This run uses the ASAP7 PDK with modified .lib files. The gates' delay, capacitance and power values were changed, so the results differ from those of the original ASAP7. The other PDK files (.lef, .gds, wire RC) are unchanged.

--- config.mk ---
export PLATFORM = asap7
export DESIGN_NAME = hyperbus_burst_ctrl
export DESIGN_NICKNAME = d
export VERILOG_FILES = /design/src/rtl/hyperbus_pkg.sv /design/src/rtl/hyperbus_ca_shift.sv /design/src/rtl/hyperbus_burst_ctrl.sv
export SDC_FILE = /design/constraint.sdc
export NUM_CORES = 1
export LEC_CHECK = 0
export ABC_AREA = 0
export BUFFER_PORTS_ARGS = -buffer_cell BUFx2_ASAP7_75t_R
export CORE_MARGIN = 1.2
export CORE_UTILIZATION = 55
export CORNER = TC
export CTS_BUF_LIST = BUFx8_ASAP7_75t_R
export DETAILED_ROUTE_END_ITERATION = 12
export PLACE_DENSITY = 0.83
export SYNTH_ARGS = -nofsm -noshare
export SYNTH_HDL_FRONTEND = slang
export SYNTH_SLANG_ARGS = --single-unit
export TC_NLDM_LIB_FILES = /design/modified/asap7sc7p5t_AO_RVT_TT_nldm_211120.lib /design/modified/asap7sc7p5t_INVBUF_RVT_TT_nldm_220122.lib /design/modified/asap7sc7p5t_OA_RVT_TT_nldm_211120.lib /design/modified/asap7sc7p5t_SIMPLE_RVT_TT_nldm_211120.lib /design/modified/asap7sc7p5t_SEQ_RVT_TT_nldm_220123.lib
export TNS_END_PERCENT = 5
--- constraint.sdc ---
# times in ps, capacitances in fF
create_clock -name clk -period 290 [get_ports clk]
set_input_delay 58 -clock clk [delete_from_list [all_inputs] [get_ports clk]]
set_output_delay 58 -clock clk [all_outputs]
set_load 0.5 [all_outputs]
--- src/rtl/hyperbus_pkg.sv ---
// Shared definitions for the HyperBus burst controller: the one-hot state
// encoding, command/address (CA) field positions, RWDS patterns and a
// counter-width helper.
package hyperbus_pkg;

  // One-hot state encoding; any other value is treated as unreachable.
  typedef enum logic [7:0] {
    ST_RESET   = 8'b0000_0001,
    ST_IDLE    = 8'b0000_0010,
    ST_CMD     = 8'b0000_0100,
    ST_LATENCY = 8'b0000_1000,
    ST_WRITE   = 8'b0001_0000,
    ST_READ    = 8'b0010_0000,
    ST_RECOVER = 8'b0100_0000,
    ST_ERROR   = 8'b1000_0000
  } state_t;

  // 48-bit CA word layout.
  localparam int CA_W         = 48;
  localparam int CA_RW_BIT    = 47;
  localparam int CA_AS_BIT    = 46;
  localparam int CA_BURST_BIT = 45;
  localparam int CA_ADR_HI    = 44;
  localparam int CA_ADR_LO    = 16;

  // RWDS patterns: read strobe, and the latency-doubling indication in CMD.
  localparam logic [1:0] RWDS_STROBE = 2'b01;
  localparam logic [1:0] RWDS_LAT2X  = 2'b11;

  localparam int CMD_CYCLES     = 3;
  localparam int RECOVER_CYCLES = 2;

  // Bits needed to hold values 0..maxval.
  function automatic int cnt_width(input int maxval);
    return (maxval < 1) ? 1 : $clog2(maxval + 1);
  endfunction

endpackage

--- src/rtl/hyperbus_ca_shift.sv ---
// Packs the command/address fields into the 48-bit CA word and shifts it out
// 16 bits per cycle during the command phase.
module hyperbus_ca_shift
  import hyperbus_pkg::*;
(
  input  logic        clk,
  input  logic        load,
  input  logic        shift,
  input  logic        we,
  input  logic        reg_space,
  input  logic [31:0] adr,
  output logic [15:0] ca_word
);

  logic [CA_W-1:0] ca;
  logic [CA_W-1:0] ca_packed;

  // CA field packing: read/write, address space, linear burst, word address.
  always_comb begin
    ca_packed                       = '0;
    ca_packed[CA_RW_BIT]            = ~we;
    ca_packed[CA_AS_BIT]            = reg_space;
    ca_packed[CA_BURST_BIT]         = 1'b1;
    ca_packed[CA_ADR_HI:CA_ADR_LO]  = adr[31:3];
    ca_packed[2:0]                  = adr[2:0];
  end

  // Load on command accept, then move the next 16 bits to the top each cycle.
  always_ff @(posedge clk) begin
    if (load) begin
      ca <= ca_packed;
    end else if (shift) begin
      ca <= {ca[CA_W-17:0], 16'h0000};
    end
  end

  assign ca_word = ca[CA_W-1 -: 16];

endmodule

--- src/rtl/hyperbus_burst_ctrl.sv ---
// HyperBus primary controller with linear multi-word bursts, valid/ready
// command and write-data interfaces, per-word read timeout and a clearable
// error state. Define HYPERBUS_WMASK_EN to drive the write byte mask on RWDS;
// without it RWDS is driven low during writes and every byte is written.
module hyperbus_burst_ctrl
  import hyperbus_pkg::*;
#(
  parameter int WIDTH         = 8,
  parameter int TACC_COUNT    = 5,
  parameter int RESET_COUNT   = 2,
  parameter int MAX_BURST     = 16,
  parameter int TIMEOUT       = 15,
  parameter int FIXED_LATENCY = 0,
  localparam int LW           = $clog2(MAX_BURST + 1)
) (
  input  logic               clk,
  input  logic               rst,
  input  logic               cmd_valid,
  output logic               cmd_ready,
  input  logic               cmd_we,
  input  logic               cmd_reg,
  input  logic [31:0]        cmd_adr,
  input  logic [LW-1:0]      cmd_len,
  input  logic               wdat_valid,
  output logic               wdat_ready,
  input  logic [2*WIDTH-1:0] wdat,
  input  logic [1:0]         wmask,
  output logic               rdat_valid,
  output logic [2*WIDTH-1:0] rdat,
  output logic               rdat_last,
  output logic               busy,
  output logic               error_o,
  input  logic               err_clr,
  output logic               hbus_rstn,
  output logic               hbus_csn,
  output logic               hbus_ck_en,
  output logic [2*WIDTH-1:0] dq_o,
  output logic               dq_oe,
  input  logic [2*WIDTH-1:0] dq_i,
  output logic [1:0]         rwds_o,
  output logic               rwds_oe,
  input  logic [1:0]         rwds_i
);

  localparam int DW      = 2 * WIDTH;
  localparam int LAT_MAX = 2 * TACC_COUNT;
  localparam int CNT_MAX = (LAT_MAX > RESET_COUNT) ?
                           ((LAT_MAX > CMD_CYCLES) ? LAT_MAX : CMD_CYCLES) :
                           ((RESET_COUNT > CMD_CYCLES) ? RESET_COUNT : CMD_CYCLES);
  localparam int CW      = cnt_width(CNT_MAX);
  localparam int TW      = cnt_width(TIMEOUT);

  state_t        state;
  logic [CW-1:0] cnt;
  logic [LW-1:0] words;
  logic [TW-1:0] tmo;
  logic          is_write;
  logic [LW-1:0] len_eff;
  logic          lat2x;
  logic          strobe;
  logic          cmd_fire;
  logic [15:0]   ca_word;

  assign cmd_fire = cmd_valid && cmd_ready;
  assign strobe   = (rwds_i == RWDS_STROBE);
  assign lat2x    = (FIXED_LATENCY != 0) || (rwds_i == RWDS_LAT2X);

  // Zero-length commands move one word; oversize lengths clamp to MAX_BURST.
  always_comb begin
    if (cmd_len == '0) begin
      len_eff = LW'(1);
    end else if (cmd_len > LW'(MAX_BURST)) begin
      len_eff = LW'(MAX_BURST);
    end else begin
      len_eff = cmd_len;
    end
  end

  hyperbus_ca_shift u_ca (
    .clk       (clk),
    .load      (cmd_fire),
    .shift     (state == ST_CMD),
    .we        (cmd_we),
    .reg_space (cmd_reg),
    .adr       (cmd_adr),
    .ca_word   (ca_word)
  );

  // Main FSM with phase counter, word counter, read timeout and read capture.
  always_ff @(posedge clk or posedge rst) begin
    if (rst) begin
      state      <= ST_RESET;
      cnt        <= CW'(RESET_COUNT);
      words      <= '0;
      tmo        <= '0;
      is_write   <= 1'b0;
      rdat_valid <= 1'b0;
      rdat_last  <= 1'b0;
      rdat       <= '0;
    end else begin
      rdat_valid <= 1'b0;
      rdat_last  <= 1'b0;
      case (state)
        ST_RESET: begin
          if (cnt == '0) state <= ST_IDLE;
          else           cnt   <= cnt - CW'(1);
        end
        ST_IDLE: begin
          if (cmd_fire) begin
            state    <= ST_CMD;
            cnt      <= '0;
            is_write <= cmd_we;
            words    <= len_eff;
          end
        end
        ST_CMD: begin
          if (cnt == CW'(CMD_CYCLES - 1)) begin
            state <= ST_LATENCY;
            cnt   <= lat2x ? CW'(2 * TACC_COUNT - 1) : CW'(TACC_COUNT - 1);
          end else begin
            cnt <= cnt + CW'(1);
          end
        end
        ST_LATENCY: begin
          if (cnt == '0) begin
            state <= is_write ? ST_WRITE : ST_READ;
            tmo   <= TW'(TIMEOUT);
          end else begin
            cnt <= cnt - CW'(1);
          end
        end
        ST_WRITE: begin
          if (wdat_valid) begin
            words <= words - LW'(1);
            if (words <= LW'(1)) begin
              state <= ST_RECOVER;
              cnt   <= CW'(RECOVER_CYCLES - 1);
            end
          end
        end
        ST_READ: begin
          // A strobe in the same cycle the timeout expires still counts.
          if (strobe) begin
            rdat       <= dq_i;
            rdat_valid <= 1'b1;
            tmo        <= TW'(TIMEOUT);
            words      <= words - LW'(1);
            if (words <= LW'(1)) begin
              rdat_last <= 1'b1;
              state     <= ST_RECOVER;
              cnt       <= CW'(RECOVER_CYCLES - 1);
            end
          end else if (tmo == '0) begin
            state <= ST_ERROR;
          end else begin
            tmo <= tmo - TW'(1);
          end
        end
        ST_RECOVER: begin
          if (cnt == '0) state <= ST_IDLE;
          else           cnt   <= cnt - CW'(1);
        end
        ST_ERROR: begin
          if (err_clr) begin
            state <= ST_RECOVER;
            cnt   <= CW'(RECOVER_CYCLES - 1);
          end
        end
        default: begin
          state <= ST_RESET;
          cnt   <= CW'(RESET_COUNT);
        end
      endcase
    end
  end

  // Pad and handshake controls are decoded straight from the one-hot state
  // register, so an asynchronous reset forces them to idle values at once.
  assign cmd_ready  = (state == ST_IDLE);
  assign wdat_ready = (state == ST_WRITE);
  assign busy       = (state != ST_IDLE);
  assign error_o    = (state == ST_ERROR);
  assign hbus_rstn  = (state != ST_RESET);
  assign hbus_csn   = !(state inside {ST_CMD, ST_LATENCY, ST_WRITE, ST_READ});
  assign hbus_ck_en = (state inside {ST_CMD, ST_LATENCY, ST_READ}) ||
                      ((state == ST_WRITE) && wdat_valid);
  assign dq_oe      = (state inside {ST_CMD, ST_WRITE});
  assign rwds_oe    = (state == ST_WRITE);

  // DQ output mux: CA word during command, write data during write.
  always_comb begin
    dq_o = '0;
    if (state == ST_CMD) begin
      dq_o = DW'(ca_word);
    end else if (state == ST_WRITE) begin
      dq_o = wdat;
    end
  end

`ifdef HYPERBUS_WMASK_EN
  assign rwds_o = (state == ST_WRITE) ? wmask : 2'b00;
`else
  logic unused_wmask;
  assign unused_wmask = ^wmask;
  assign rwds_o       = 2'b00;
`endif

endmodule

--- asap7_excerpts/config.mk ---
# Excerpt of asap7/config.mk
# A value set with ?= is a default, which the design's own settings replace.
export DONT_USE_CELLS          = *x1p*_ASAP7* *xp*_ASAP7*
export DONT_USE_CELLS          += SDF* ICG*
export IO_PLACER_H             ?= M4
export IO_PLACER_V             ?= M5
export MIN_ROUTING_LAYER       ?= M2
export MIN_CLK_ROUTING_LAYER   ?= M4
export MAX_ROUTING_LAYER       ?= M7
--- asap7_excerpts/tech.lef ---
# Excerpt of asap7/lef/asap7_tech_1x_201209.lef
LAYER M1
  TYPE ROUTING ;
  DIRECTION VERTICAL ;
  PITCH 0.036 ;
  WIDTH 0.018 ;
END M1
LAYER M2
  TYPE ROUTING ;
  DIRECTION HORIZONTAL ;
  WIDTH 0.018 ;
  PITCH 0.045 0.036 ;
END M2
LAYER M3
  TYPE ROUTING ;
  DIRECTION VERTICAL ;
  PITCH 0.036 ;
  WIDTH 0.018 ;
END M3
LAYER M4
  TYPE ROUTING ;
  DIRECTION HORIZONTAL ;
  PITCH 0.048 ;
  WIDTH 0.024 ;
END M4
LAYER M5
  TYPE ROUTING ;
  DIRECTION VERTICAL ;
  PITCH 0.048 ;
  WIDTH 0.024 ;
END M5
LAYER M6
  TYPE ROUTING ;
  DIRECTION HORIZONTAL ;
  PITCH 0.064 ;
  WIDTH 0.032 ;
END M6
LAYER M7
  TYPE ROUTING ;
  DIRECTION VERTICAL ;
  PITCH 0.064 ;
  WIDTH 0.032 ;
  TYPE ROUTING ;
  DIRECTION VERTICAL ;
END M7
# Excerpt of asap7/lef/asap7sc7p5t_28_R_1x_220121a.lef
SITE asap7sc7p5t
  CLASS CORE ;
  SIZE 0.054 BY 0.270 ;
END asap7sc7p5t
--- asap7_excerpts/setRC.tcl ---
# Excerpt of asap7/setRC.tcl
# Resistance in kohm and capacitance in fF, per um of wire. Final timing uses extracted values instead.
set_layer_rc -layer M2 -resistance 4.62311E-02 -capacitance 1.84542E-01
set_layer_rc -layer M3 -resistance 3.63251E-02 -capacitance 1.53955E-01
set_layer_rc -layer M4 -resistance 2.03083E-02 -capacitance 1.89434E-01
set_layer_rc -layer M5 -resistance 1.93005E-02 -capacitance 1.71593E-01
set_layer_rc -layer M6 -resistance 1.18619E-02 -capacitance 1.76146E-01
set_layer_rc -layer M7 -resistance 1.25311E-02 -capacitance 1.47030E-01
set_wire_rc -signal -resistance 3.23151E-02 -capacitance 1.73323E-01
set_wire_rc -clock -resistance 5.13971E-02 -capacitance 1.44549E-01
--- asap7_excerpts/modified/cells.lib ---
/* modified .lib: these are not the original PDK's values */
/* An excerpt, not the whole library; the values are the modified ones that the flow read. It holds,
   for a selection of cell families, the type with the most instances after synthesis of the first
   run. Some cells of the worst setup path after synthesis of the first run are included. Delay
   tables are given for some arcs of that path, cut to the rows and columns near its slews and
   loads. Of an arc's conditions, only those that set its delay on the path are kept. Further tables
   are examples, with their first few index points only. Units and nominal conditions, the same in
   each file, are given once. Everything else is left out. */
/* /design/modified/asap7sc7p5t_AO_RVT_TT_nldm_211120.lib (modified) */
library (asap7sc7p5t_AO_RVT_TT_nldm_211120) {
  delay_model : table_lookup;
  capacitive_load_unit (1,ff);
  leakage_power_unit : "1pW";
  time_unit : "1ps";
  voltage_unit : "1V";
  input_threshold_pct_fall : 50;
  input_threshold_pct_rise : 50;
  nom_voltage : 0.7;
  output_threshold_pct_fall : 50;
  output_threshold_pct_rise : 50;
  slew_lower_threshold_pct_fall : 10;
  slew_lower_threshold_pct_rise : 10;
  slew_upper_threshold_pct_fall : 90;
  slew_upper_threshold_pct_rise : 90;
  lu_table_template (delay_template_7x7_x1) {
    variable_1 : input_net_transition;
    variable_2 : total_output_net_capacitance;
  }
  power_lut_template (power_template_7x7_x1) {
    variable_1 : input_transition_time;
    variable_2 : total_output_net_capacitance;
  }
  cell (AO21x1_ASAP7_75t_R) {
    area : 0.08748;
    leakage_power () {
      value : 134.68;
    }
    pin (Y) {
      direction : output;
      function : "(A1 * A2) + (B)";
      timing () {
        related_pin : "B";
        timing_sense : positive_unate;
        timing_type : combinational;
        when : "(!A1 * A2)";
        cell_rise (delay_template_7x7_x1) {
          index_1 ("5, 10");
          index_2 ("0.72, 1.44");
          values ( \
            "8.25084, 10.1017", \
            "9.30876, 11.1632" \
          );
        }
      }
      internal_power () {
        related_pin : "B";
        when : "(!A1 * !A2)";
        rise_power (power_template_7x7_x1) {
          index_1 ("5, 10");
          index_2 ("0.72, 1.44");
          values ( \
            "0.115222, 0.119844", \
            "0.11048, 0.11484" \
          );
        }
      }
    }
    pin (A1) {
      direction : input;
      capacitance : 0.594947;
    }
    pin (A2) {
      direction : input;
      capacitance : 0.609921;
    }
    pin (B) {
      direction : input;
      capacitance : 0.610689;
    }
  }
}
/* /design/modified/asap7sc7p5t_INVBUF_RVT_TT_nldm_220122.lib (modified) */
library (asap7sc7p5t_INVBUF_RVT_TT_nldm_211120) {
  lu_table_template (delay_template_7x7_x1) {
    variable_1 : input_net_transition;
    variable_2 : total_output_net_capacitance;
  }
  cell (BUFx2_ASAP7_75t_R) {
    area : 0.0729;
    leakage_power () {
      value : 114.598;
    }
    pin (Y) {
      direction : output;
      function : "A";
      timing () {
        related_pin : "A";
        timing_sense : positive_unate;
        timing_type : combinational;
        cell_rise (delay_template_7x7_x1) {
          index_1 ("10, 20, 40");
          index_2 ("5.76, 11.52, 23.04");
          values ( \
            "16.1771, 22.7364, 35.7494", \
            "17.975, 24.5327, 37.5726", \
            "21.1601, 27.7458, 40.7523" \
          );
        }
      }
    }
    pin (A) {
      direction : input;
      capacitance : 0.571679;
    }
  }
  cell (BUFx3_ASAP7_75t_R) {
    area : 0.08748;
    pin (Y) {
      direction : output;
      function : "A";
      timing () {
        related_pin : "A";
        timing_sense : positive_unate;
        timing_type : combinational;
        cell_rise (delay_template_7x7_x1) {
          index_1 ("5, 10, 20, 40, 80");
          index_2 ("1.44, 2.88, 5.76, 11.52");
          values ( \
            "8.74146, 10.1135, 12.5197, 17.0089", \
            "9.75156, 11.1168, 13.5214, 18.0158", \
            "11.6276, 12.9792, 15.3678, 19.8139", \
            "14.6074, 15.9993, 18.4278, 22.93", \
            "18.6295, 20.0971, 22.5481, 27.0537" \
          );
        }
      }
    }
    pin (A) {
      direction : input;
      capacitance : 0.673661;
    }
  }
  cell (INVx1_ASAP7_75t_R) {
    area : 0.04374;
    leakage_power () {
      value : 30.6953;
    }
    pin (Y) {
      direction : output;
      function : "!A";
      timing () {
        related_pin : "A";
        timing_sense : negative_unate;
        timing_type : combinational;
        cell_rise (delay_template_7x7_x1) {
          index_1 ("5, 10");
          index_2 ("0.72, 1.44, 2.88");
          values ( \
            "4.90408, 6.98729, 11.0586", \
            "6.17655, 8.24729, 12.2922" \
          );
        }
      }
    }
    pin (A) {
      direction : input;
      capacitance : 0.632327;
    }
  }
}
/* /design/modified/asap7sc7p5t_OA_RVT_TT_nldm_211120.lib (modified) */
library (asap7sc7p5t_OA_RVT_TT_nldm_211120) {
  lu_table_template (delay_template_7x7_x1) {
    variable_1 : input_net_transition;
    variable_2 : total_output_net_capacitance;
  }
  power_lut_template (power_template_7x7_x1) {
    variable_1 : input_transition_time;
    variable_2 : total_output_net_capacitance;
  }
  cell (OA21x2_ASAP7_75t_R) {
    area : 0.10206;
    leakage_power () {
      value : 144.036;
    }
    pin (Y) {
      direction : output;
      function : "(A1 * B) + (A2 * B)";
      timing () {
        related_pin : "A1";
        timing_sense : positive_unate;
        timing_type : combinational;
        cell_rise (delay_template_7x7_x1) {
          index_1 ("5, 10");
          index_2 ("1.44, 2.88");
          values ( \
            "19.3521, 22.7357", \
            "20.7475, 24.1287" \
          );
        }
      }
      internal_power () {
        related_pin : "B";
        when : "(!A1 * A2)";
        rise_power (power_template_7x7_x1) {
          index_1 ("5, 10, 20");
          index_2 ("1.44, 2.88, 5.76");
          values ( \
            "0.175065, 0.183525, 0.192108", \
            "0.171332, 0.179537, 0.18834", \
            "0.167115, 0.170913, 0.180474" \
          );
        }
      }
    }
    pin (A1) {
      direction : input;
      capacitance : 0.515856;
    }
    pin (A2) {
      direction : input;
      capacitance : 0.543949;
    }
    pin (B) {
      direction : input;
      capacitance : 0.532568;
    }
  }
}
/* /design/modified/asap7sc7p5t_SIMPLE_RVT_TT_nldm_211120.lib (modified) */
library (asap7sc7p5t_SIMPLE_RVT_TT_nldm_211120) {
  lu_table_template (delay_template_7x7_x1) {
    variable_1 : input_net_transition;
    variable_2 : total_output_net_capacitance;
  }
  cell (AND4x1_ASAP7_75t_R) {
    area : 0.10206;
    leakage_power () {
      value : 70.9384;
    }
    pin (Y) {
      direction : output;
      function : "(A * B * C * D)";
      timing () {
        related_pin : "C";
        timing_sense : positive_unate;
        timing_type : combinational;
        cell_rise (delay_template_7x7_x1) {
          index_1 ("10, 20, 40");
          index_2 ("2.88, 5.76, 11.52");
          values ( \
            "26.8316, 34.8205, 49.8536", \
            "28.011, 35.9936, 51.0373", \
            "30.2319, 38.2442, 53.2972" \
          );
        }
      }
      timing () {
        related_pin : "D";
        timing_sense : positive_unate;
        timing_type : combinational;
        cell_rise (delay_template_7x7_x1) {
          index_1 ("40, 80");
          index_2 ("0.72, 1.44, 2.88");
          values ( \
            "22.5265, 25.2618, 29.8123", \
            "25.0676, 27.855, 32.5105" \
          );
        }
      }
    }
    pin (A) {
      direction : input;
      capacitance : 0.624351;
    }
    pin (B) {
      direction : input;
      capacitance : 0.580147;
    }
    pin (C) {
      direction : input;
      capacitance : 0.576769;
    }
    pin (D) {
      direction : input;
      capacitance : 0.596168;
    }
  }
  cell (NAND2x1_ASAP7_75t_R) {
    area : 0.08748;
    leakage_power () {
      value : 96.7096;
    }
    pin (Y) {
      direction : output;
      function : "(!A) + (!B)";
      timing () {
        related_pin : "A";
        timing_sense : negative_unate;
        timing_type : combinational;
        cell_rise (delay_template_7x7_x1) {
          index_1 ("5, 10");
          index_2 ("0.72, 1.44");
          values ( \
            "9.02808, 11.6069", \
            "10.5205, 13.184" \
          );
        }
      }
    }
    pin (A) {
      direction : input;
      capacitance : 1.0595;
    }
    pin (B) {
      direction : input;
      capacitance : 1.05965;
    }
  }
  cell (NOR2x1_ASAP7_75t_R) {
    area : 0.08748;
    leakage_power () {
      value : 73.0359;
    }
    pin (Y) {
      direction : output;
      function : "(!A * !B)";
      timing () {
        related_pin : "A";
        timing_sense : negative_unate;
        timing_type : combinational;
        cell_rise (delay_template_7x7_x1) {
          index_1 ("5, 10, 20");
          index_2 ("0.72, 1.44, 2.88");
          values ( \
            "5.98252, 7.79102, 11.3538", \
            "6.95173, 8.77451, 12.3558", \
            "8.49057, 10.5189, 14.1194" \
          );
        }
      }
    }
    pin (A) {
      direction : input;
      capacitance : 0.831129;
    }
    pin (B) {
      direction : input;
      capacitance : 0.844259;
    }
  }
  cell (OR3x1_ASAP7_75t_R) {
    area : 0.08748;
    leakage_power () {
      value : 95.8229;
    }
    pin (Y) {
      direction : output;
      function : "(A) + (B) + (C)";
      timing () {
        related_pin : "A";
        timing_sense : positive_unate;
        timing_type : combinational;
        cell_rise (delay_template_7x7_x1) {
          index_1 ("5, 10, 20");
          index_2 ("1.44, 2.88");
          values ( \
            "9.1644, 12.4212", \
            "10.0995, 13.3615", \
            "11.7137, 14.9792" \
          );
        }
      }
    }
    pin (A) {
      direction : input;
      capacitance : 0.561934;
    }
    pin (B) {
      direction : input;
      capacitance : 0.525409;
    }
    pin (C) {
      direction : input;
      capacitance : 0.525681;
    }
  }
  cell (TIEHIx1_ASAP7_75t_R) {
    area : 0.04374;
    leakage_power () {
      value : 0.596246;
    }
    pin (H) {
      direction : output;
      function : "1";
    }
  }
  cell (XOR2x2_ASAP7_75t_R) {
    area : 0.16038;
    leakage_power () {
      value : 160.328;
    }
    pin (Y) {
      direction : output;
      function : "(A * !B) + (!A * B)";
      timing () {
        related_pin : "A";
        timing_sense : positive_unate;
        timing_type : combinational;
        when : "!B";
        cell_rise (delay_template_7x7_x1) {
          index_1 ("5, 10, 20");
          index_2 ("1.44, 2.88, 5.76");
          values ( \
            "14.7823, 17.2893, 21.5859", \
            "15.5564, 18.0617, 22.3582", \
            "16.9918, 19.4854, 23.7669" \
          );
        }
      }
    }
    pin (A) {
      direction : input;
      capacitance : 0.884004;
    }
    pin (B) {
      direction : input;
      capacitance : 0.93315;
    }
  }
}
/* /design/modified/asap7sc7p5t_SEQ_RVT_TT_nldm_220123.lib (modified) */
library (asap7sc7p5t_SEQ_RVT_TT_nldm_220123) {
  lu_table_template (delay_template_7x7) {
    variable_1 : input_net_transition;
    variable_2 : total_output_net_capacitance;
  }
  power_lut_template (passive_power_template_7x1) {
    variable_1 : input_transition_time;
  }
  cell (DFFASRHQNx1_ASAP7_75t_R) {
    area : 0.37908;
    leakage_power () {
      value : 251.043;
    }
    pin (QN) {
      direction : output;
      function : "IQN";
      timing () {
        related_pin : "CLK";
        timing_sense : non_unate;
        timing_type : rising_edge;
        cell_rise (delay_template_7x7) {
          index_1 ("5, 10");
          index_2 ("1.44, 2.88, 5.76");
          values ( \
            "49.6959, 57.2014, 69.6157", \
            "51.2121, 58.7228, 71.1378" \
          );
        }
      }
    }
    pin (CLK) {
      direction : input;
      capacitance : 0.337916;
      internal_power () {
        when : "(!D * !RESETN * !SETN * !QN)";
        rise_power (passive_power_template_7x1) {
          index_1 ("5, 10");
          values ( \
            "0.477955, 0.472753" \
          );
        }
      }
    }
    pin (D) {
      direction : input;
      capacitance : 0.410026;
    }
    pin (RESETN) {
      direction : input;
      capacitance : 0.540047;
    }
    pin (SETN) {
      direction : input;
      capacitance : 0.787999;
    }
    ff (IQN,IQNN) {
      clear : "!SETN";
      clocked_on : "CLK";
      next_state : "!D";
      preset : "!RESETN";
    }
  }
}
The following results are with the modified .lib, not the original.
== Word level (Yosys, flattened, before mapping) ==
Index checks and enable logic that the tools add are counted.

* Bits in registers: 75
* Bits of input ports: 80
* Word-level logic and storage cells: 100
* Output and inout bits: 45

* Bitwise operators: 1
* $add $sub $neg: 4
* Reductions and logical operators: 21
* Magnitude comparators: 2
* Equality and inequality tests: 23
* Mux-type cells: 39

{| class="wikitable"
|+ Operators by type and width
! cell !! number
|-
| $mux 48 || 2
|-
| $mux 8 || 9
|-
| $pmux 8 s7 || 1
|-
| $mux 4 || 11
|-
| $mux 16 || 2
|-
| $mux 5 || 5
|-
| $pmux 4 s6 || 1
|-
| $pmux 5 s3 || 1
|-
| $ne 2x2->1 const B || 5
|-
| $eq 8x1->1 const B || 1
|-
| $eq 8x2->1 const B || 1
|-
| $eq 8x3->1 const B || 1
|-
| $eq 8x4->1 const B || 1
|-
| $eq 8x5->1 const B || 1
|-
| $eq 8x6->1 const B || 1
|-
| $eq 8x7->1 const B || 1
|-
| $eq 8x8->1 const B || 1
|-
| $logic_not 4->1 || 2
|-
| $ne 8x1->1 const B || 1
|-
| $ne 8x2->1 const B || 1
|-
| $pmux 4 s2 || 1
|-
| $sub 4x1->4 const B || 2
|-
| $reduce_and 7->1 || 1
|-
| $mux 6 || 1
|-
| other kinds (24) || 36
|}

== Depth between registers and ports, before layout ==
Gate-level depths: netlist of the first run.

* Depth in word-level cells: 5
* Gate-level depth with buffers: 9
* Gate-level depth less buffers: 6

== Hierarchy ==
A second synthesis of the first run with hierarchy kept.

* Cell total of the unflattened synthesis: 485
* Area total of the unflattened synthesis: 62.577 µm²

{| class="wikitable"
|+ Modules (own cells, without submodules)
! module !! area an instance (µm²) !! cells an instance !! times used !! seq. area each (µm²)
|-
| hyperbus_burst_ctrl || 39.658 || 311 || 1 || 15.163
|-
| hyperbus_ca_shift || 22.920 || 174 || 1 || 10.206
|}

== Worst setup path after synthesis of the first run ==
No wires, ideal clock.

* Path kind: reg-to-output
* From: register state[6]
* To: output port hbus_ck_en
* Path slack: 49.5 ps
* Arrival: 182.5 ps
* Buffers on the path: 3
* Cell stages (with the launch flop): 8
* Data required time: 232.0 ps
* Cell sequence: DFFASRHQNx1 -> AND4x1 -> BUFx3 -> AND4x1 -> BUFx3 -> BUFx2 -> OR3x1 -> AO21x1

* Word-level cells in the longest chain between the ends: 3
* Elaborated cells between the ends (all ways): 7
* Those cells by class: eq/ne (4); reduce/logical (3)

{| class="wikitable"
|+ RTL lines
! element !! line !! source
|-
| start, declared || hyperbus_burst_ctrl.sv:53 || <nowiki>state_t state;</nowiki>
|-
| start signal, assigned || hyperbus_burst_ctrl.sv:126 || <nowiki>state <= is_write ? ST_WRITE : ST_READ;</nowiki>
|-
| $eq 8x3->1, or another cell as far along || hyperbus_burst_ctrl.sv:185 || <nowiki>assign hbus_ck_en = (state inside {ST_CMD, ST_LATENCY, ST_READ}) ||</nowiki>
|-
| $reduce_bool 3->1 or $logic_and 1x1->1 (tied branches) || hyperbus_burst_ctrl.sv:185, hyperbus_burst_ctrl.sv:186 ||
|-
| $logic_or 1x1->1 (*) || hyperbus_burst_ctrl.sv:185 ||
|-
| end, declared || hyperbus_burst_ctrl.sv:36 || <nowiki>output logic hbus_ck_en,</nowiki>
|}

Mark *: on every way between the ends. The rest lies on a longest branch, timed or not.

== Worst setup path in the final report of the first run ==
* From: register state[7]
* To: output port dq_o[12]

* Word-level cells in the longest chain between the ends: 3
* Elaborated cells between the ends (all ways): 4
* Those cells by class: eq/ne (2); mux (2)

{| class="wikitable"
|+ RTL lines
! element !! line !! source
|-
| $eq 8x5->1 || hyperbus_burst_ctrl.sv:195 || <nowiki>end else if (state == ST_WRITE) begin</nowiki>
|-
| $mux 16 || hyperbus_burst_ctrl.sv:195 ||
|-
| $mux 16 (*) || hyperbus_burst_ctrl.sv:193 || <nowiki>if (state == ST_CMD) begin</nowiki>
|-
| end, declared || hyperbus_burst_ctrl.sv:37 || <nowiki>output logic [2*WIDTH-1:0] dq_o,</nowiki>
|}

Marked as above.

== The excerpt's cells in the synthesized netlist of the first run ==
{| class="wikitable"
|+ Instances and area
! cell type !! number !! area of all instances (µm²)
|-
| INVx1 || 68 || 2.974
|-
| AO21x1 || 42 || 3.674
|-
| DFFASRHQNx1 || 40 || 15.163
|-
| OA21x2 || 39 || 3.980
|-
| BUFx2 || 21 || 1.531
|-
| NOR2x1 || 20 || 1.750
|-
| AND4x1 || 13 || 1.327
|-
| NAND2x1 || 10 || 0.875
|-
| OR3x1 || 7 || 0.612
|-
| XOR2x2 || 3 || 0.481
|-
| BUFx3 || 3 || 0.262
|-
| TIEHIx1 || 1 || 0.044
|-
| other types (28) || 163 || 25.428
|-
| all cells || 430 || 58.101
|}

== Slew, load and delay along the worst setup path after synthesis of the first run ==
No wires, ideal clock.

* Path kind: reg-to-output
* Launch clock arrival: 0.0 ps

{| class="wikitable"
|+ Arc by arc
! cell type !! pins !! edges !! slew at the input (ps) !! fanout !! load capacitance (fF) !! arc delay (ps) !! output arrival (ps)
|-
| DFFASRHQNx1 || CLK -> QN || rise -> rise || 0.0 || 7 || 5.10 || 65.3 || 65.3
|-
| AND4x1 || D -> Y || rise -> rise || 50.8 || 1 || 0.67 || 23.0 || 88.3
|-
| BUFx3 || A -> Y || rise -> rise || 9.7 || 8 || 5.29 || 13.1 || 101.4
|-
| AND4x1 || C -> Y || rise -> rise || 11.2 || 4 || 3.13 || 27.7 || 129.0
|-
| BUFx3 || A -> Y || rise -> rise || 23.1 || 10 || 6.64 || 16.5 || 145.5
|-
| BUFx2 || A -> Y || rise -> rise || 13.5 || 10 || 6.05 || 17.1 || 162.7
|-
| OR3x1 || A -> Y || rise -> rise || 17.2 || 2 || 1.45 || 11.3 || 174.0
|-
| AO21x1 || B -> Y || rise -> rise || 9.0 || 1 || 0.50 || 8.5 || 182.5
|}

* Arrival: 182.5 ps
* Data required time: 232.0 ps
* Path slack: 49.5 ps

The following results are with the modified .lib, not the original.
==> results.toml, run 1 <==
[floorplan]
rows = 37
die_h_microns = 12.7
start_util = 0.570
die_w_microns = 12.7
io_pins = 125
floorplan.die_area_sq_um = 161
core-area_sq_um = 102

[timing]
period_share = 0.960
skew_ps = 1.66
slew_viol_final = 0
slew_headroom = 0.700
hold_violations = 0
hold_slack_ps = 39.2
worstMarginPinSlew_ps = 95.9
setup_tns_ps = 0
rsz0062_at_grt = "no"
finalCriticalPeriod_ps = 278
timing.final.ws_setup_ps = 11.6
fmaxAchievable_mhz = 3590
setup_viol = 0

[clock_tree]
cts_htree_levels = 3
cts.sinks = 75
cts_setup_buffers = 0
cts_tree = "built"
cts.path.max_buffers = 2
path_clk_slew_ps = 8
root_buffer = "BUFx8"
cts_inserted_buffers = 9
ctsHoldBuffers = 0
clkLatencyLatePin_ps = 29
cts_resized = 0

[detailed_routing]
drt-wirelength-per-cell_microns = 1.90
route.vias.total = 4549
drc_errors = 0
routed_wl_microns = 1260
drtIter0Drc = 130
antenna_left = 0
vias_per_cell = 6.89
first_pass_iters = 4

[placed_design]
place_ws_ps = 37.3
place_congestion = 0.581
place.port_buffers = 120
place_hpwl_microns = 973

[global_routing]
grt_max_degree = 41
grt_pass1_vias = 4339
grt_overflow = 0
track_usage = 0.0944
grt_pass1_wl_microns = 2020

[power]
power.total_mw = 1.67
seqPwrFrac = 0.520
power_frac_clock = 0.155
netSwitchingFraction = 0.249
comb_power_share = 0.326
p_leak_nw = 51.8
powerDensity_nw_per_um2 = 23500
internal-power_mw = 1.25
ir_worst_vdd_mv = 10.9
power.switching_mw = 0.415

[synth]
ys_warn_count = 1
synth_compound_area_frac = 0.309
synth.avg_cell_area_sq_um = 0.135
yosysTopAreaCell = "DFFASRHQNx1"
synth-seq-cells = 75
async_flop_share = 0.533
yosysTopAreaCellShare = 0.261
syn-cell-area_sq_um = 58.1
yosys.area_share.adder = 0
synth_comb_area_leader = "compound AO/OA/AOI/OAI gates"
synth_flop_cell = "DFFASRHQNx1"
yosysSeqAreaShare = 0.437
post_synth_xor_area_fraction = 0.0138
synthTopCellsByArea = "DFFASRHQNx1, DFFHQNx1, OA21x2"
synth.distinct_cells = 40
syn_inst = 430
yosys.area_share.simple = 0.146

[layout]
final_cell_mix = "BUFx2, INVx1, AO21x1, DFFASRHQNx1, TIEHIx1"
diodes = 0
areaGrowthSynthToFinish_pct = 22.4
drive_gt1_frac = 0.367
fill_cells = 540
multi_input_area_sq_um = 27.2
nNetsFinal = 661
layout_commonest_cell = "BUFx2"
fin_util = 0.698
seqCellArea_sq_um = 25.4

[setup_path]
cp.arrival_ps = 220
worstSetupPathType = "register to primary output"
path_cells = "AND4x1, AND4x2, AO32x1, BUFx2"
path_delay_family = "simple AND/OR/NAND/NOR gates"
endpoint_kind = "primary output"
crit_fanout = 25
slowest_stage = "DFFASRHQNx1"
startpoint_type = "register"
worstPathRequired_ps = 232
crit_buf_inv = 1
max_stage_delay_ps = 65

[run]
maxCapViolCount = 0

[run_status]
outcome = "finished, final reports clean"

[worst_hold_path]
hp-class = "primary input to register"
-- final cells by class --
class,count,share of cell area
Multi-Input combinational cell,256,0.383
Sequential cell,75,0.357
Timing Repair Buffer,128,0.133
Inverter,69,0.0430
Tap cell,74,0.0303
Tie cell,42,0.0258
Clock buffer,9,0.0221
Clock inverter,7,0.00635
-- per-stage QoR --
step,area (sq um),cells
after global placement,69.1,644
after global routing,71.1,660
final,71.1,660
after detailed placement,69.1,644
after CTS,71.1,660
after floorplan,59.9,470
-- power groups by stage --
stage	combinational (mW)	clock, mW	sequential, mW
finish	0.543	0.258	0.867
global route	0.567	0.269	0.873
CTS	0.541	0.258	0.867
detailed placement	0.541	0	0.876
global placement	0.531	0	0.873
floorplan	0.492	0	0.856
-- state kept, by name (all words and copies together) (netlist names) --
name	count
cnt	4
words	5
rdat_valid	1
rdat	16
u_ca.ca	35
is_write	1
tmo	4
rdat_last	1
state	8
-- cell usage after synthesis, types with 2 or more instances --
cell type,n
AND2x2,11
AND2x4,2
AND3x1,8
AND4x1,13
AND5x1,3
AO21x1,42
AO221x1,17
AO22x1,2
AO32x1,23
AOI21x1,6
AOI22x1,2
BUFx2,21
BUFx3,3
BUFx6f,3
DFFASRHQNx1,40
DFFHQNx1,35
INVx1,68
NAND2x1,10
NAND3x1,2
NOR2x1,20
OA211x2,3
OA21x2,39
OAI21x1,26
OR2x2,6
OR3x1,7
XNOR2x2,2
XOR2x2,3
-- routing by layer --
| metal | vias to the layer above | wire length, microns | part of all wire | GRT usage |
|---|---|---|---|---|
| M2 | 2374 | 435 | 0.35 | 0.201 |
| M6 | 0 | 0 | 0 | 0 |
| M4 | 83 | 137 | 0.11 | 0.0369 |
| M5 | 0 | 78 | 0.062 | 0.0453 |
| M1 | 1767 | - | - | - |
| M7 | - | 0 | 0 | 0 |
| M3 | 325 | 604 | 0.48 | 0.182 |
-- logic make-up after synthesis --
logic type	after synthesis
other	2
buffers and inverters	97
AND/OR/NAND/NOR	88
AO/OA/AOI/OAI	163
flip-flops	75
XOR/XNOR	5
-- tightest hold or removal path, cell delays in order --
cell	delay (ps)
BUFx2	9
NOR2x1	7
AOI21x1	4
-- final timing paths --
check / from / to / slack (ps) / depth (start not counted)
min in group asynchronous: rst / rdat[9] / 40 / 3
max: state[7] / dq_o[12] / 12 / 4
min reg2reg: u_ca.ca[32] / u_ca.ca[32] / 50 / 2
min: cmd_we / is_write / 39 / 3
max reg2reg: state[7] / words[0] / 33 / 6
max in group asynchronous: rst / state[0] / 206 / 3
(Power assumes the default switching activity.)
==> inputs of run 2 (changes only) <==
--- a/config.mk
+++ b/config.mk
@@ -8,11 +8,11 @@
 export ABC_AREA = 0
 export BUFFER_PORTS_ARGS = -buffer_cell BUFx2_ASAP7_75t_R
 export CORE_MARGIN = 1.2
-export CORE_UTILIZATION = 55
+export CORE_UTILIZATION = 50
 export CORNER = TC
 export CTS_BUF_LIST = BUFx8_ASAP7_75t_R
 export DETAILED_ROUTE_END_ITERATION = 12
-export PLACE_DENSITY = 0.83
+export PLACE_DENSITY = 0.79
 export SYNTH_ARGS = -nofsm -noshare
 export SYNTH_HDL_FRONTEND = slang
 export SYNTH_SLANG_ARGS = --single-unit
==> constraint.sdc (replaced) <==
# times in ps, capacitances in fF
create_clock -name clk -period 230 [get_ports clk]
set_input_delay 11.5 -clock clk [delete_from_list [all_inputs] [get_ports clk]]
set_output_delay 11.5 -clock clk [all_outputs]
set_load 0.5 [all_outputs]
The following results are with the modified .lib, not the original.
==> run 2 against run 1 <==
Utilization is 2.1 points lower. Wire length is 4.3% higher. Clock skew is 0.58 ps higher. Critical path type unchanged. Sequential power is 23% higher.
==> results.toml, run 2 (synthesis results as in run 1) <==
[layout]
areaGrowthSynthToFinish_pct = 31.1
largest-register = "u_ca.ca"
layout_commonest_cell = "BUFx2"
diodes = 0
largest_reg_flops = 35
design_area_sq_um = 76.2
nNetsFinal = 723
reg_top3 = "u_ca.ca (35), rdat (16), state (8)"
fin_util = 0.677
final_cell_mix = "BUFx2, INVx1, AO21x1, DFFASRHQNx1, TIEHIx1"
drive_gt1_frac = 0.431

[clock_tree]
cts_inserted_buffers = 9
cts_tree = "built"
path_clk_slew_ps = 8
cts.path.max_buffers = 2
cts.sinks = 75
clkLatencyLatePin_ps = 30
root_buffer = "BUFx8"
cts_setup_buffers = 0
cts_htree_levels = 3

[worst_hold_path]
hp-start = "cmd_len[2]"
min_to = "words[2]"
holdPathStages = 3
hp-class = "primary input to register"

[timing]
period_share = 0.970
hold_violations = 0
setup_tns_ps = 0
slew_viol_final = 0
finalCriticalPeriod_ps = 223
rsz0062_at_grt = "no"
skew_ps = 2.24
slew_headroom = 0.615
fmaxAchievable_mhz = 4480
setup_viol = 0
worstMarginPinSlew_ps = 123
timing.final.ws_setup_ps = 6.91

[setup_path]
max_stage_delay_ps = 57
worstPathRequired_ps = 219
crit_fanout = 23
r2r-start = "state[2]"
startpoint_type = "register"
worstSetupPathType = "register to primary output"
reg2reg_depth = 6
endpoint_kind = "primary output"
cp.arrival_ps = 212
r2r_slack_ps = 14
path_cells = "AND4x2, BUFx3, AND4x2, BUFx3, AO32x1, BUFx2"
r2r-end = "u_ca.ca[31]"
slowest_stage = "DFFASRHQNx1"

[run]
maxCapViolCount = 0

[floorplan]
core-area_sq_um = 113
die_h_microns = 13.2
die_w_microns = 13.2
floorplan.die_area_sq_um = 174
start_util = 0.516
io_pins = 125
rows = 39

[detailed_routing]
antenna_left = 0
routed_wl_microns = 1310
vias_per_cell = 6.71
route.vias.total = 4871
first_pass_iters = 5
wl_m2_microns = 432
drtIter0Drc = 113
dr_wl_m3_microns = 655
drc_errors = 0
drt-wirelength-per-cell_microns = 1.80
wl_m4_microns = 159

[global_routing]
grt_pass1_wl_microns = 2120
grt_overflow = 0
grt_max_degree = 35
track_usage = 0.0901
grt_pass1_vias = 4634

[placed_design]
place_ws_ps = 13.2
placed_cell_area_sq_um = 70.7
place_congestion = 0.569
place.port_buffers = 120
place_hpwl_microns = 973

[power]
ir_worst_vdd_mv = 11.5
p_leak_nw = 57.0
powerDensity_nw_per_um2 = 28500
power.total_mw = 2.17

[run_status]
outcome = "finished, final reports clean"
[run 2: worst max-delay path: cells and delay by family, from the launching register on]
kind | cells | cell delay, ps
AND/OR/NAND/NOR | 2 | 57
flip-flops | 1 | 57
AO/OA/AOI/OAI | 1 | 19
buffers and inverters | 3 | 45
[run 2: repair_timing]
item,CTS,global route
gates resized for setup,0,3
endpoints found under the setup margin,0,3
hold buffers,45,2
endpoints found under the hold margin,46,2
[run 2: area by class of cell]
type	instances	area [sq um]
Inverter	69	3.06
Sequential cell	75	25.4
Clock inverter	7	0.467
Clock buffer	9	1.57
Timing Repair Buffer	190	14.3
Multi-Input combinational cell	256	27.3
Fill cell	591	36.4
Tap cell	78	2.27
Tie cell	42	1.84
[run 2: layer usage]
metal,vias up,share of wire,global-route usage
M1,1891,-,-
M3,349,0.50,0.186
M5,0,0.047,0.0283
M4,77,0.12,0.0423
M7,-,0,0
M6,0,0,0
M2,2554,0.33,0.183
[run 2: worst max-delay path by stage]
| stage | end | slack [ps] | startpoint | cells past startpoint |
|---|---|---|---|---|
| after CTS | hbus_ck_en | 6 | state[6] | 7 |
| after floorplan | cnt[1] | 13 | state[6] | 8 |
| after global routing | dq_o[15] | 2 | state[2] | 6 |
| after global placement | u_ca.ca[31] | 17 | state[2] | 6 |
| final | dq_o[8] | 7 | state[2] | 6 |
| after detailed placement | u_ca.ca[31] | 13 | state[2] | 6 |
[run 2: through the flow]
| stage | hold slack [ps] | instances |
|---|---|---|
| 6_report | 1.82 | 726 |
| 5_1_grt | 1.04 | 726 |
| 4_1_cts | 0.116 | 724 |
| 3_5_place_dp | 23.7 | 663 |
| 3_3_place_gp | 23.7 | 663 |
| 2_1_floorplan | 12.9 | 470 |
[run 2: power breakdown]
group	switching (mW)	leakage, nW	internal [mW]
sequential	0.0772	12.4	0.992
combinational	0.336	42.5	0.442
clock	0.122	2.08	0.203
